File: config.mk
export PLATFORM = asap7
export DESIGN_NAME = sum_fifo_peak
export DESIGN_NICKNAME = d
export VERILOG_FILES = /design/src/rtl/sum_fifo_peak.sv
export SDC_FILE = /design/constraint.sdc
export NUM_CORES = 1
export LEC_CHECK = 0
export BUFFER_PORTS_ARGS = -buffer_cell BUFx2_ASAP7_75t_R
export CORE_ASPECT_RATIO = 0.7
export CORE_UTILIZATION = 30
export CORNER = TC
export CTS_CLUSTER_DIAMETER = 5
export CTS_CLUSTER_SIZE = 12
export DETAILED_ROUTE_END_ITERATION = 12
export SLEW_MARGIN = 0
export SYNTH_ARGS = -nofsm -noshare
export SYNTH_HDL_FRONTEND = slang
export SYNTH_SLANG_ARGS = --single-unit
export TNS_END_PERCENT = 10
File: constraint.sdc
# times in ps, capacitances in fF
create_clock -name clk -period 200 [get_ports clk]
set_input_delay 40 -clock clk [delete_from_list [all_inputs] [get_ports clk]]
set_output_delay 40 -clock clk [all_outputs]
set_load 1 [all_outputs]
File: src/rtl/sum_fifo_peak.sv
// Show-ahead FIFO that buffers strobed pair-sums for a stalling consumer.
// It also tracks the peak accepted value and a sticky overflow flag.
module sum_fifo_peak #(
  parameter int w  = 5,
  parameter int aw = 2
) (
  input  logic          clk,
  input  logic          rst_b,
  input  logic          clr,
  input  logic [w-1:0]  in_data,
  input  logic          in_valid,
  output logic [w-1:0]  out_data,
  output logic          out_valid,
  input  logic          out_ready,
  output logic [aw:0]   count,
  output logic          full,
  output logic          empty,
  output logic          ovf,
  output logic [w-1:0]  peak
);

  localparam int depth = 1 << aw;
  localparam logic [aw:0]   cnt_full = {1'b1, {aw{1'b0}}};
  localparam logic [aw:0]   cnt_one  = 1;
  localparam logic [aw-1:0] ptr_one  = 1;

  logic [w-1:0]  mem [depth];
  logic [aw-1:0] wr_ptr;
  logic [aw-1:0] rd_ptr;
  logic          push;
  logic          pop;

  assign full      = (count == cnt_full);
  assign empty     = (count == '0);
  assign out_valid = ~empty;
  assign pop       = out_valid & out_ready;
  assign push      = in_valid & (~full | pop);

  // No bypass: a value written this edge is visible only from the next cycle.
  assign out_data  = empty ? '0 : mem[rd_ptr];

  always_ff @(posedge clk or negedge rst_b) begin
    if (!rst_b) begin
      wr_ptr <= '0;
      rd_ptr <= '0;
      count  <= '0;
      ovf    <= 1'b0;
      peak   <= '0;
    end else if (clr) begin
      wr_ptr <= '0;
      rd_ptr <= '0;
      count  <= '0;
      ovf    <= 1'b0;
      peak   <= '0;
    end else begin
      if (push) wr_ptr <= wr_ptr + ptr_one;
      if (pop)  rd_ptr <= rd_ptr + ptr_one;
      case ({push, pop})
        2'b10:   count <= count + cnt_one;
        2'b01:   count <= count - cnt_one;
        default: count <= count;
      endcase
      // A strobe that was not accepted can only mean full without a pop.
      if (in_valid && !push) ovf <= 1'b1;
      if (push && (in_data > peak)) peak <= in_data;
    end
  end

  // Storage carries no reset; unread entries are masked by empty/count.
  always_ff @(posedge clk) begin
    if (push && !clr) mem[wr_ptr] <= in_data;
  end

endmodule

==> run summary, run 1 <==
The run finished, with violations left. The final reports fail on negative setup slack. The global-route wire length before repair was 912 microns.

The post-route worst setup slack was -84.4 ps. The run gives 221 microns as the M3 wire length. Total of warnings raised by yosys: 1. The tools report the fraction of M4 tracks used by global routing as 2.43%.

The adder-cell share of the synthesized area is 0%. Pin placement for this block handled 27 I/O pins. The critical path contains buffers and inverters numbering 2 combined. The worst setup skew after layout is 3.61 ps, and the M2 track demand over resource in global routing is 14.7%. Across all hold checks on the routed design, the worst slack comes to 5.95 ps.

The actual slew at the worst max-slew pin is 54.8 ps, and the area added between synthesis and finish is 26.0%. STA classifies the critical path startpoint as a flip-flop. TritonCTS built the clock tree. The logs give 440 for the number of fillers in the final layout and 47 for the number of setup violations in the final report.

The wire length on M2 was 277 microns; the area of the mapped netlist was 27.7 sq um. The critical path is of the flip-flop to primary output type. The CTS buffer count came out at 5. Layer with the highest usage after global routing: M2. Main combinational cell family by area after synthesis: compound AO/OA/AOI/OAI gates.

A synthesized cell averages 0.133 sq um. In this run the remaining antenna-violating nets after routing total 0. The summed negative setup slack over all endpoints was -1712 ps; the global routing M3 resource utilization was 7.96%.

The number of maximum-capacitance violations came out at 0. The cell family contributing the most delay on the critical path was flip-flops. After Yosys synthesis, and, or, nand and nor cells account for 21.5% of the synthesized area.

Summed over all nets, the half-perimeter wirelength after detailed placement is 438 microns. Setup repair after global routing could not meet its margin everywhere. The congestion estimate from routability-driven global placement came to 0.542. In this run the worst hold path is classified as input pin to async pin. The combined global-route utilization of all metal layers is 5.36%, and the via-per-instance ratio is 6.28. The horizontal die dimension was 13.5 microns.

In this run the tightest slew margin relative to its limit is 82.9%. The final standard cell count with taps included and fillers excluded is 332, and the power per unit of standard cell area is 17,400 nW/um^2. Along the worst path, the maximum fanout reaches 20. Entering global routing, the biggest net connects 21 pins.

After clock tree synthesis, the clock-pin slew on the worst setup and hold paths is 21 ps. The first routing iteration left 79 violations. The final period utilization was 142%; the xor/xnor cell area share of the yosys netlist was 1.79%. The core region is 89.6 sq um.

The tools report the kind of end point of the critical path as a primary output. Summing over every cut layer, the via total after detailed routing is 2,086. The number of buffer cells added on primary ports came out at 26. The clock passes through at most 2 buffers. After layout, the minimum clock period comes to 284 ps. Traced cell by cell, the critical path runs through BUFx6f > NAND2x1 > OA211x2 > OA21x2 > BUFx2.

Per-cell routed wire length: 1.72 microns. The initial utilization of the core area, before any placement, comes to 30.9%. For the total detailed-routing wirelength, the log shows 570 microns.

The cell sitting at the root of the clock tree is a BUFx4_ASAP7_75t_R. Timing would allow up to 3.52 GHz. The cell with the largest stage delay on the worst path is DFFASRHQNx1_ASAP7_75t_R. For the worst setup path, the data required time is 160 ps. For this run, the detailed router's first-pass iteration total came to 3. The delay of the slowest critical-path stage was 65 ps; the sequential fraction of the synthesis area was 38.9%.

Summing the areas of all compound-gate instances in the mapped netlist gives 26.3% of the synthesized area. Fraction of layout instances using a drive strength above 1: 50.4%. The synthesized design spends more area on one cell type than any other, namely DFFHQNx1_ASAP7_75t_R. The total instance count after detailed placement is 321, and the cell leakage power is 0.0304 uW. The run gives 55 microns as the sum of M4 wire segment lengths after detailed routing. The count of different cell masters after synthesis is 39, and the vertical extent of the die is 10.0 microns.

The cell count after synthesis is 208, and the portion of synthesized cell area occupied by the leading cell type is 21.1%. In the routed design, unresolved DRC markers number 0. The logs give 29 for the number of placement rows and 0 for the number of diodes added for antenna fixing. In the post-synthesis netlist, the biggest area contributors are DFFHQNx1_ASAP7_75t_R (21%), DFFASRHQNx1_ASAP7_75t_R (18%), AO21x2_ASAP7_75t_R (5.5%). The total overflow left after global routing is 0. Total count of hold-check failures in the final report: 0. The logs give 1,877 for the number of global-route vias before repair and 2 for the CTS H-tree depth.

Data arrives at the worst endpoint at 244 ps. The flip-flop and latch count after synthesis was 33; the worst-skew pair later-pin latency was 55 ps. At the end of the flow, the number of nets in the layout was 283.

The floorplan die area came out at 135 sq um. Across the VDD grid, the largest voltage drop is 4270 uV. The logs give 0 for the max-slew violation count and 33 for the number of sinks driven by the clock tree.
-- synth_stat cells (all sizes together) --
master,count
INV,36
DFFHQN,20
AO21,19
OA21,15
BUF,14
DFFASRHQN,13
NAND2,13
AND4,12
OA211,12
AND3,7
AO22,7
AND2,5
AND5,5
OR5,5
OR3,4
OR4,4
XNOR2,3
AO31,2
AOI21,2
OA22,2
OR2,2
NOR2,1
NOR3,1
OA31,1
OAI21,1
OAI22,1
TIEHI,1
-- cells by family after synthesis --
family,after synthesis
and+or+nand+nor,59
xor gates and xnor gates,3
DFF,33
other,1
buffers and inverters,50
AOI/OAI and AO/OA,62
-- routing by layer --
layer | share of wire [%] | vias up
M3 | 39 | 108
M6 | 0 | 0
M2 | 49 | 1109
M4 | 9.6 | 20
M1 | - | 849
M5 | 2.6 | 0
M7 | 0 | -
-- path summary, 6_finish.rpt --
check | start | depth (start not counted) | to | slack (ps)
max | rd_ptr[1]$_DFFE_PN0P_ | 5 | out_data[4] | -84
min | rst_b | 3 | rd_ptr[1]$_DFFE_PN0P_ | 6
max reg2reg | count[1]$_DFFE_PN0P_ | 5 | mem[3][4]$_DFFE_PP_ | -42
min reg2reg | mem[3][4]$_DFFE_PP_ | 2 | mem[3][4]$_DFFE_PP_ | 68
max in group asynchronous | rst_b | 4 | wr_ptr[0]$_DFFE_PN0P_ | 143
min in group clk | in_data[1] | 2 | peak[1]$_DFFE_PN0P_ | 8
-- worst register-to-register path: stages, from the launching register on --
cell and delay, ps:
DFFASRHQNx1_ASAP7_75t_R 78, BUFx3_ASAP7_75t_R 29, AND2x4_ASAP7_75t_R 19, AO31x2_ASAP7_75t_R 28, OR4x1_ASAP7_75t_R 51, AO21x2_ASAP7_75t_R 32
-- area by class of cell --
class | count | area [sq um] | share of cell area (%)
clock buffer | 8 | 1.20 | 3.43
sequential | 33 | 10.8 | 30.9
inverter | 36 | 1.76 | 5.06
multi-input combinational | 124 | 13.9 | 39.7
tie | 13 | 0.569 | 1.63
tap | 58 | 1.69 | 4.85
timing repair buffer | 60 | 5.04 | 14.5
-- layout by cell type (no fill, tap or decap), drive strengths merged, types with 4 or more instances in the layout --
cell type / instances
AND2: 5
AND3: 7
AND4: 12
AND5: 5
AO21: 19
AO22: 7
BUF: 68
DFFASRHQN: 13
DFFHQN: 20
INV: 36
NAND2: 13
OA21: 15
OA211: 12
OR3: 4
OR4: 4
OR5: 5
TIEHI: 13
-- stage by stage --
step / total power, uW / utilization [%] / area, sq um / worst slack [ps]
CTS: 609 / 38.9 / 34.8 / -83.8
global placement: 426 / 37.1 / 33.2 / -38.9
detailed placement: 427 / 37.1 / 33.2 / -40.4
finish: 607 / 38.9 / 34.9 / -84.4
global route: 626 / 38.9 / 34.9 / -92.1
floorplan: 391 / - / 28.3 / -24.9
-- sequential cells by signal (all words and copies together) (netlist names) --
signal  flops
count       3
mem        20
ovf         1
peak        5
rd_ptr      2
wr_ptr      2
-- report_power, final --
part	total, uW	switching, uW	internal (uW)
registers	254	21.7	233
clock network	183	67.1	116
logic	170	75.4	94.1
-- what timing repair did --
| item | 4_1_cts | 5_1_grt |
|---|---|---|
| hold buffers | 3 | 0 |
| setup endpoints to repair | 47 | 49 |
| gates resized for setup | 14 | 3 |
| setup buffers | 0 | 0 |
| endpoints found under the hold margin | 13 | 0 |
| pin swaps | 21 | 9 |
Note: power is estimated with default switching activity, not from simulation.
==> run 2, diff against run 1 <==
--- a/config.mk
+++ b/config.mk
@@ -9,6 +9,7 @@
 export CORE_ASPECT_RATIO = 0.7
 export CORE_UTILIZATION = 30
 export CORNER = TC
+export CTS_BUF_LIST = BUFx4_ASAP7_75t_R BUFx8_ASAP7_75t_R
 export CTS_CLUSTER_DIAMETER = 5
 export CTS_CLUSTER_SIZE = 12
 export DETAILED_ROUTE_END_ITERATION = 12
==> run summary, run 2 (synthesized netlist as in run 1, its figures left out) <==
The flip-flop count of the largest register, all copies and words added was 20 (unchanged); the peak ir drop on the vdd network was 3710 uV (-13%). The combined global-route utilization of all metal layers was 5.35% (-0.011 points). The path category of the worst min-delay check is input pin to async pin. The tools report the worst setup skew after layout as 3.73 ps (+0.120 ps). Count of boundary I/O pins: 27 (unchanged). The post-route worst setup slack is -83.9 ps (+0.424 ps). The run gives 160 ps (about the same) as the required time reported for the critical path endpoint. STA classifies the critical path startpoint as a flip-flop. Number of placement rows: 29 (unchanged). The run gives 164 uW (+0.15%) as the switching power summed over all nets. Number of diodes added for antenna fixing: 0 (unchanged).

The routability congestion estimate from global placement was 0.542 (unchanged). Ranked by flip-flop count, first place goes to mem. The arrival time of the worst setup path was 244 ps (about the same). For the post-route worst hold slack, the log shows 6.67 ps (+0.726 ps). The proportion of total power due to net switching was 29.2% (+2.1 points). The violation count after the first detailed-route iteration came out at 62 (-22%). The total count of hold-check failures in the final report is 0 (unchanged), and the total power after layout is 564 uW (-7.1%). The tools report the worst slack at placement as -40.4 ps (unchanged). The total instance count after detailed placement is 321 (unchanged). The tools report the maximum clock frequency as 3.52 GHz (+0.15%). In the final layout, the registers with the most flip-flops are mem (20), peak (5), count (3). Clock share of power: 24.9% (-5.3 points). The initial cell density of the core was 30.9% (unchanged). The number of global-route vias before repair is 1,875 (-0.11%), and the combinational power share is 30.0% (+2.1 points). The area growth from synthesis to layout is 24.9%.

The tools report the launch instance of the worst register-to-register path as count[1]$_DFFE_PN0P_. The delay of the slowest critical-path stage is 65 ps (about the same), and the biggest fanout along the worst timing path is 20 (unchanged). The flow ran to the end, but the final reports show violations. The worst-skew pair later-pin latency is 55 ps (about the same). The number of sinks driven by the clock tree came out at 33 (unchanged).

The sequential cell fraction of total power is 45.1% (+3.2 points). TritonCTS built the clock tree. Leaving out fill and tap cells, the most frequent cells in the layout are BUFx3_ASAP7_75t_R (41), INVx1_ASAP7_75t_R (31), DFFHQNx1_ASAP7_75t_R (20). The checks that failed: negative setup slack. The vertical extent of the die was 10.0 microns (unchanged); the clock input transition at the sequential cells of the worst setup and hold paths was 22 ps (about the same).

The flop-to-flop setup slack came out at -42 ps (about the same). Final period utilization: 142% (-0.21 points). The worst register-to-register path ends at mem[0][1]$_DFFE_PP_.

The HPWL after detailed placement was 438 microns (unchanged); the cell leakage power was 0.0298 uW (-1.9%). The max-slew violation count came out at 0 (unchanged). The overall via count from detail_route was 2,077 (-0.43%). The internal power summed over all cells was 400 uW (-9.8%). The count of cells along the worst register-to-register path came out at 5 (unchanged). Setup repair after global routing could not meet its margin everywhere. The number of buffer cells added on primary ports came out at 26 (unchanged). The run gives 909 microns (-0.33%) as the global-route wire length before repair.

The shortest clock period the worst path allows after layout works out to 284 ps (-0.424 ps). Kind of end point of the critical path: a primary output. The number of nets at the end of the flow is 283 (unchanged). The run gives 332 (unchanged) as the final standard cell count with taps included and fillers excluded. The final cell utilization of the core was 38.5% (-0.36 points). The logs give 5 (unchanged) for the CTS buffer count and 21 (unchanged) for the maximum number of pins on one net before global-route repair. The number of maximum-capacitance violations is 0 (unchanged), and the number of remaining DRC errors is 0 (unchanged).

Per-cell routed wire length: 1.71 microns (-0.53%). The most critical setup path has its startpoint at rd_ptr[1]$_DFFE_PN0P_. The CTS H-tree depth was 2 (unchanged); the horizontal die dimension was 13.5 microns (unchanged).

The tools report the total detailed-routing wirelength as 567 microns (-0.53%). The leftover overflow at the end of global routing came out at 0 (unchanged). The maximum clock insertion buffer count was 2 (unchanged); the headroom to the max-slew limit was 82.8% (-0.11 points). The detailed-router iteration count before antenna repair is 3 (unchanged). The via-per-instance ratio is 6.26 (-0.43%). Fraction of layout instances using a drive strength above 1: 50.4% (unchanged). Walking the worst path, the cells encountered are BUFx6f > NAND2x1 > OA211x2 > OA21x2 > BUFx2. The power per unit of standard cell area is 16,300 nW/um^2 (-6.2%). The floorplan die area is 135 sq um (unchanged).

The type of the setup path with the least slack was flip-flop to primary output. Root buffer cell: BUFx4_ASAP7_75t_R. The core box area is 89.6 sq um (unchanged), and the number of setup violations in the final report is 47 (unchanged). The tools report the remaining number of nets flagged by the antenna check after routing as 0 (unchanged). The cell with the largest stage delay on the worst path was DFFASRHQNx1_ASAP7_75t_R. End point of the critical path: out_data[4]. The actual slew at the worst max-slew pin is 55.1 ps (+0.367 ps). Commonest non-fill, non-tap cell in the layout: BUFx3_ASAP7_75t_R.

The number of setup buffers added after CTS was 0 (unchanged).
run 2: changes by cell type in the layout (fill, tap and decap cells not counted), sizes merged:
cell and delta:
INV +1, BUF -1
run 2: worst min path at each step:
stage,start,endpoint,depth (start not counted)
3_3_place_gp,rst_b,peak[2]$_DFFE_PN0P_,1
2_1_floorplan,rst_b,count[0]$_DFFE_PN0P_,0
3_5_place_dp,rst_b,peak[3]$_DFFE_PN0P_,1
6_report,rst_b,count[0]$_DFFE_PN0P_,3
5_1_grt,in_data[1],peak[1]$_DFFE_PN0P_,2
4_1_cts,rst_b,count[0]$_DFFE_PN0P_,3
run 2: critical path: cells and delay by family, from the launching register on:
kind / cells / cell delay [ps]
flops: 1 / 65
buf+inv: 2 / 51
compound gates: 2 / 59
simple gates: 1 / 12
run 2: stage by stage:
stage	area, sq um	TNS, ps
floorplan	28.3	-505
global placement	33.2	-1043
detailed placement	33.2	-1092
CTS	34.5	-1736
global route	34.6	-2009
finish	34.6	-1723
run 2: metal layers:
layer	GRT usage [%]	part of all wire, %	vias to the layer above	wire [microns]
M6	0	0	0	0
M2	14.5	49	1101	275
M4	2.61	10	21	58
M1	-	-	850	-
M3	7.94	38	105	217
M7	0	0	-	0
M5	1.43	2.6	0	15
run 2: area by class of cell:
type | count | area, sq um
Clock buffer | 7 | 0.787
Clock inverter | 1 | 0.0875
Fill cell | 444 | 55.1
Inverter | 36 | 1.76
Multi-Input combinational cell | 124 | 13.9
Sequential cell | 33 | 10.8
Tap cell | 58 | 1.69
Tie cell | 13 | 0.569
Timing Repair Buffer | 60 | 5.04
run 2: power groups by stage:
| stage | Clock, uW | Combinational [uW] | Sequential (uW) |
|---|---|---|---|
| floorplan | 0 | 133 | 257 |
| global placement | 0 | 165 | 261 |
| detailed placement | 0 | 166 | 261 |
| CTS | 142 | 169 | 254 |
| global route | 147 | 179 | 256 |
| finish | 140 | 170 | 254 |
run 2: what timing repair did:
action / CTS / global route
pin swaps: 21 / 9
gates resized for setup: 14 / 3
setup endpoints to repair: 47 / 49
hold buffers: 3 / 0
hold endpoints to repair: 13 / 0
==> run 3, diff against run 2 <==
--- a/config.mk
+++ b/config.mk
@@ -7,9 +7,9 @@
 export LEC_CHECK = 0
 export BUFFER_PORTS_ARGS = -buffer_cell BUFx2_ASAP7_75t_R
 export CORE_ASPECT_RATIO = 0.7
-export CORE_UTILIZATION = 30
+export CORE_UTILIZATION = 32
 export CORNER = TC
-export CTS_BUF_LIST = BUFx4_ASAP7_75t_R BUFx8_ASAP7_75t_R
+export CTS_BUF_LIST = BUFx8_ASAP7_75t_R BUFx16f_ASAP7_75t_R
 export CTS_CLUSTER_DIAMETER = 5
 export CTS_CLUSTER_SIZE = 12
 export DETAILED_ROUTE_END_ITERATION = 12
==> run summary, run 3 (synthesized netlist as in run 1, its figures left out) <==
The checks that failed: negative setup slack. The worst-skew pair later-pin latency was 48 ps (-7 ps). The tools report the endpoint of the lowest-slack register-to-register path as mem[0][3]$_DFFE_PP_. The violation count after the first detailed-route iteration was 47 (-24%). The core box area came out at 83.7 sq um (-6.6%). The total count of hold-check failures in the final report is 0 (unchanged), and the via-per-instance ratio is 6.37 (+1.8%).

The count of cells along the worst register-to-register path is 5 (unchanged). The startpoint identified for the worst register-to-register timing path is count[1]$_DFFE_PN0P_. The critical path goes through BUFx6f > NAND2x1 > OA211x2 > OA21x2 > BUFx2. For the total detailed-routing wirelength, the log shows 569 microns (+0.35%). TritonCTS built the clock tree. The cell with the largest stage delay on the worst path was DFFASRHQNx1_ASAP7_75t_R. The number of fillers in the final layout was 415 (-6.5%).

The HPWL after detailed placement came out at 436 microns (-0.39%). Setup repair after global routing could not meet its margin everywhere. The flip-flop count of the largest register, all copies and words added works out to 20 (unchanged). Routability congestion estimate from global placement: 0.541 (-0.20%).

The maximum number of pins on one net before global-route repair was 22 (+4.8%); the required time reported for the critical path endpoint was 160 ps (about the same). The commonest non-fill, non-tap cell in the layout is BUFx3_ASAP7_75t_R. The flop-to-flop setup slack was -42 ps (about the same); the initial cell density of the core was 33.1% (+2.2 points). The fraction of layout instances using a drive strength above 1 is 50.0% (-0.36 points). In this run the clock root is driven by a BUFx8_ASAP7_75t_R.

The clock input transition at the sequential cells of the worst setup and hold paths was 15 ps (-7 ps); the detailed-router iteration count before antenna repair was 2 (-1). The shortest clock period the worst path allows after layout came out at 273 ps (-11.1 ps). The logs give 283 (unchanged) for the number of nets at the end of the flow and 44 (-6.4%) for the number of setup violations in the final report.

More flip-flops sit in one register than any other, and that register is mem. The logs give -72.9 ps (+11.1 ps) for the post-route worst setup slack and 1,941 (+3.5%) for the number of global-route vias before repair. The CTS buffer count was 5 (unchanged); the final period utilization was 136% (-5.5 points).

The number of sinks driven by the clock tree was 33 (unchanged). The run gives 0 (unchanged) as the remaining number of nets flagged by the antenna check after routing. The wire length on M2 is 271 microns (-1.5%), and the total non-filler cell area in the finished layout is 34.7 sq um (+0.51%). The peak ir drop on the vdd network is 9750 uV (+160%), and the vertical extent of the die is 9.78 microns (-2.5%). Total power after layout: 585 uW (+3.7%). Total cell area at the placement stage: 33.4 sq um (+0.70%). For the global-route wire length before repair, the log shows 942 microns (+3.6%). The sum of M4 wire segment lengths after detailed routing is 47 microns (-19%), and the biggest fanout along the worst timing path is 21 (+5.0%).

The number of diodes added for antenna fixing came out at 0 (unchanged). The path category of the worst min-delay check was input pin to async pin. The top layer reached by signal wires was M5. For the floorplan die area, the log shows 128 sq um (-5.2%). The largest registers in the layout are mem (20), peak (5), count (3). STA classifies the critical path startpoint as a flip-flop. The worst setup skew after layout was 2.64 ps (-1.10 ps). The run gives 28 (-3.4%) as the number of placement rows. The run gives 80.9% (-1.8 points) as the headroom to the max-slew limit.

The combined global-route utilization of all metal layers came out at 5.73% (+0.38 points). The horizontal die dimension works out to 13.1 microns (-2.7%). The setup path with the least slack is of type flip-flop to primary output. The arrival time of the worst setup path is 233 ps (-11 ps).

Compared with the post-synthesis result, the final layout area differs by 25.5%. The delay of the slowest critical-path stage was 59 ps (-6 ps). The number of buffer cells added on primary ports came out at 26 (unchanged). The number of remaining DRC errors is 0 (unchanged), and the leftover overflow at the end of global routing is 0 (unchanged). The maximum clock frequency is 3.66 GHz (+4.1%). Power per unit of standard cell area: 16,800 nW/um^2 (+3.1%). For the maximum clock insertion buffer count, the log shows 2 (unchanged).

M3 wire length: 231 microns (+6.5%). The tools report the number of setup buffers added after CTS as 0 (unchanged). The library cells used most frequently in the layout, excluding fill and tap cells, are BUFx3_ASAP7_75t_R (37), INVx1_ASAP7_75t_R (32), BUFx2_ASAP7_75t_R (20), DFFHQNx1_ASAP7_75t_R (20).

The overall via count from detail_route is 2,101 (+1.2%), and the actual slew at the worst max-slew pin is 61.0 ps (+5.85 ps). The CTS H-tree depth came out at 2 (unchanged). The cell leakage power was 0.0301 uW (+0.99%); the per-cell routed wire length was 1.72 microns (+0.96%). Count of boundary I/O pins: 27 (unchanged).

The max-slew violation count came out at 0 (unchanged). The flow ran to the end, but the final reports show violations. The number of maximum-capacitance violations came out at 0 (unchanged).

The tools report the kind of end point of the critical path as a primary output.
==> run 3: cell types whose count changed in the layout (fill, tap and decap cells not counted), sizes merged <==
cell	before	now
BUF	67	65
INV	37	39
==> run 3: worst max-delay path, delay by kind of cell (launching register included) <==
kind / cells / cell delay, ps
AO/OA/AOI/OAI: 2 / 60
buffers and inverters: 2 / 49
flip-flops: 1 / 59
AND/OR/NAND/NOR: 1 / 11
==> run 3: how the worst max path moves through the flow <==
stage / from / end / slack (ps) / cells after the start
6_report: rd_ptr[1]$_DFFE_PN0P_ / out_data[0] / -73 / 5
5_1_grt: rd_ptr[1]$_DFFE_PN0P_ / out_data[1] / -81 / 5
4_1_cts: rd_ptr[1]$_DFFE_PN0P_ / out_data[2] / -74 / 5
3_5_place_dp: count[1]$_DFFE_PN0P_ / mem[0][3]$_DFFE_PP_ / -40 / 5
3_3_place_gp: count[1]$_DFFE_PN0P_ / mem[0][3]$_DFFE_PP_ / -38 / 5
2_1_floorplan: count[1]$_DFFE_PN0P_ / mem[2][0]$_DFFE_PP_ / -25 / 6
==> run 3: per-stage QoR <==
stage,hold slack [ps],instances,utilization (%),TNS (ps),worst slack (ps)
6_report,10.4,330,41.5,-1516,-72.9
5_1_grt,11.1,330,41.5,-1784,-81.5
4_1_cts,10.9,330,41.5,-1520,-73.9
3_5_place_dp,48.5,321,40.0,-1055,-39.6
3_3_place_gp,48.4,321,40.0,-1011,-38.2
2_1_floorplan,18.8,220,-,-505,-24.9
==> run 3: cell type report <==
class                           count  area, sq um  share of cell area (%)
Multi-Input combinational cell    124         13.9                    39.9
Sequential cell                    33         10.8                    31.0
Timing Repair Buffer               60         5.13                    14.8
Inverter                           36         1.74                    5.00
Tap cell                           56         1.63                    4.70
Clock buffer                        5        0.875                    2.52
Tie cell                           13        0.569                    1.64
Clock inverter                      3        0.175                   0.504
==> run 3: report_power, final <==
part	switching [uW]	leakage (uW)	total, uW	internal, uW
combinational	74.2	0.0223	169	94.5
sequential	21.1	0.00651	255	234
clock	71.6	0.00135	161	89.0
total	167	0.0301	585	418
==> run 3: what timing repair did <==
item                                   4_1_cts  5_1_grt
gates resized for setup                     10        1
setup endpoints to repair                   45       46
pin swaps                                   19       11
hold buffers                                 1        0
endpoints found under the hold margin       13        0
cloned                                       0        0
==> run 3: metal layers <==
layer | global-route usage, % | vias up
M7 | 0 | -
M6 | 0 | 0
M5 | 1.83 | 0
M4 | 2.39 | 19
M3 | 9.17 | 116
M2 | 14.9 | 1118
M1 | - | 848
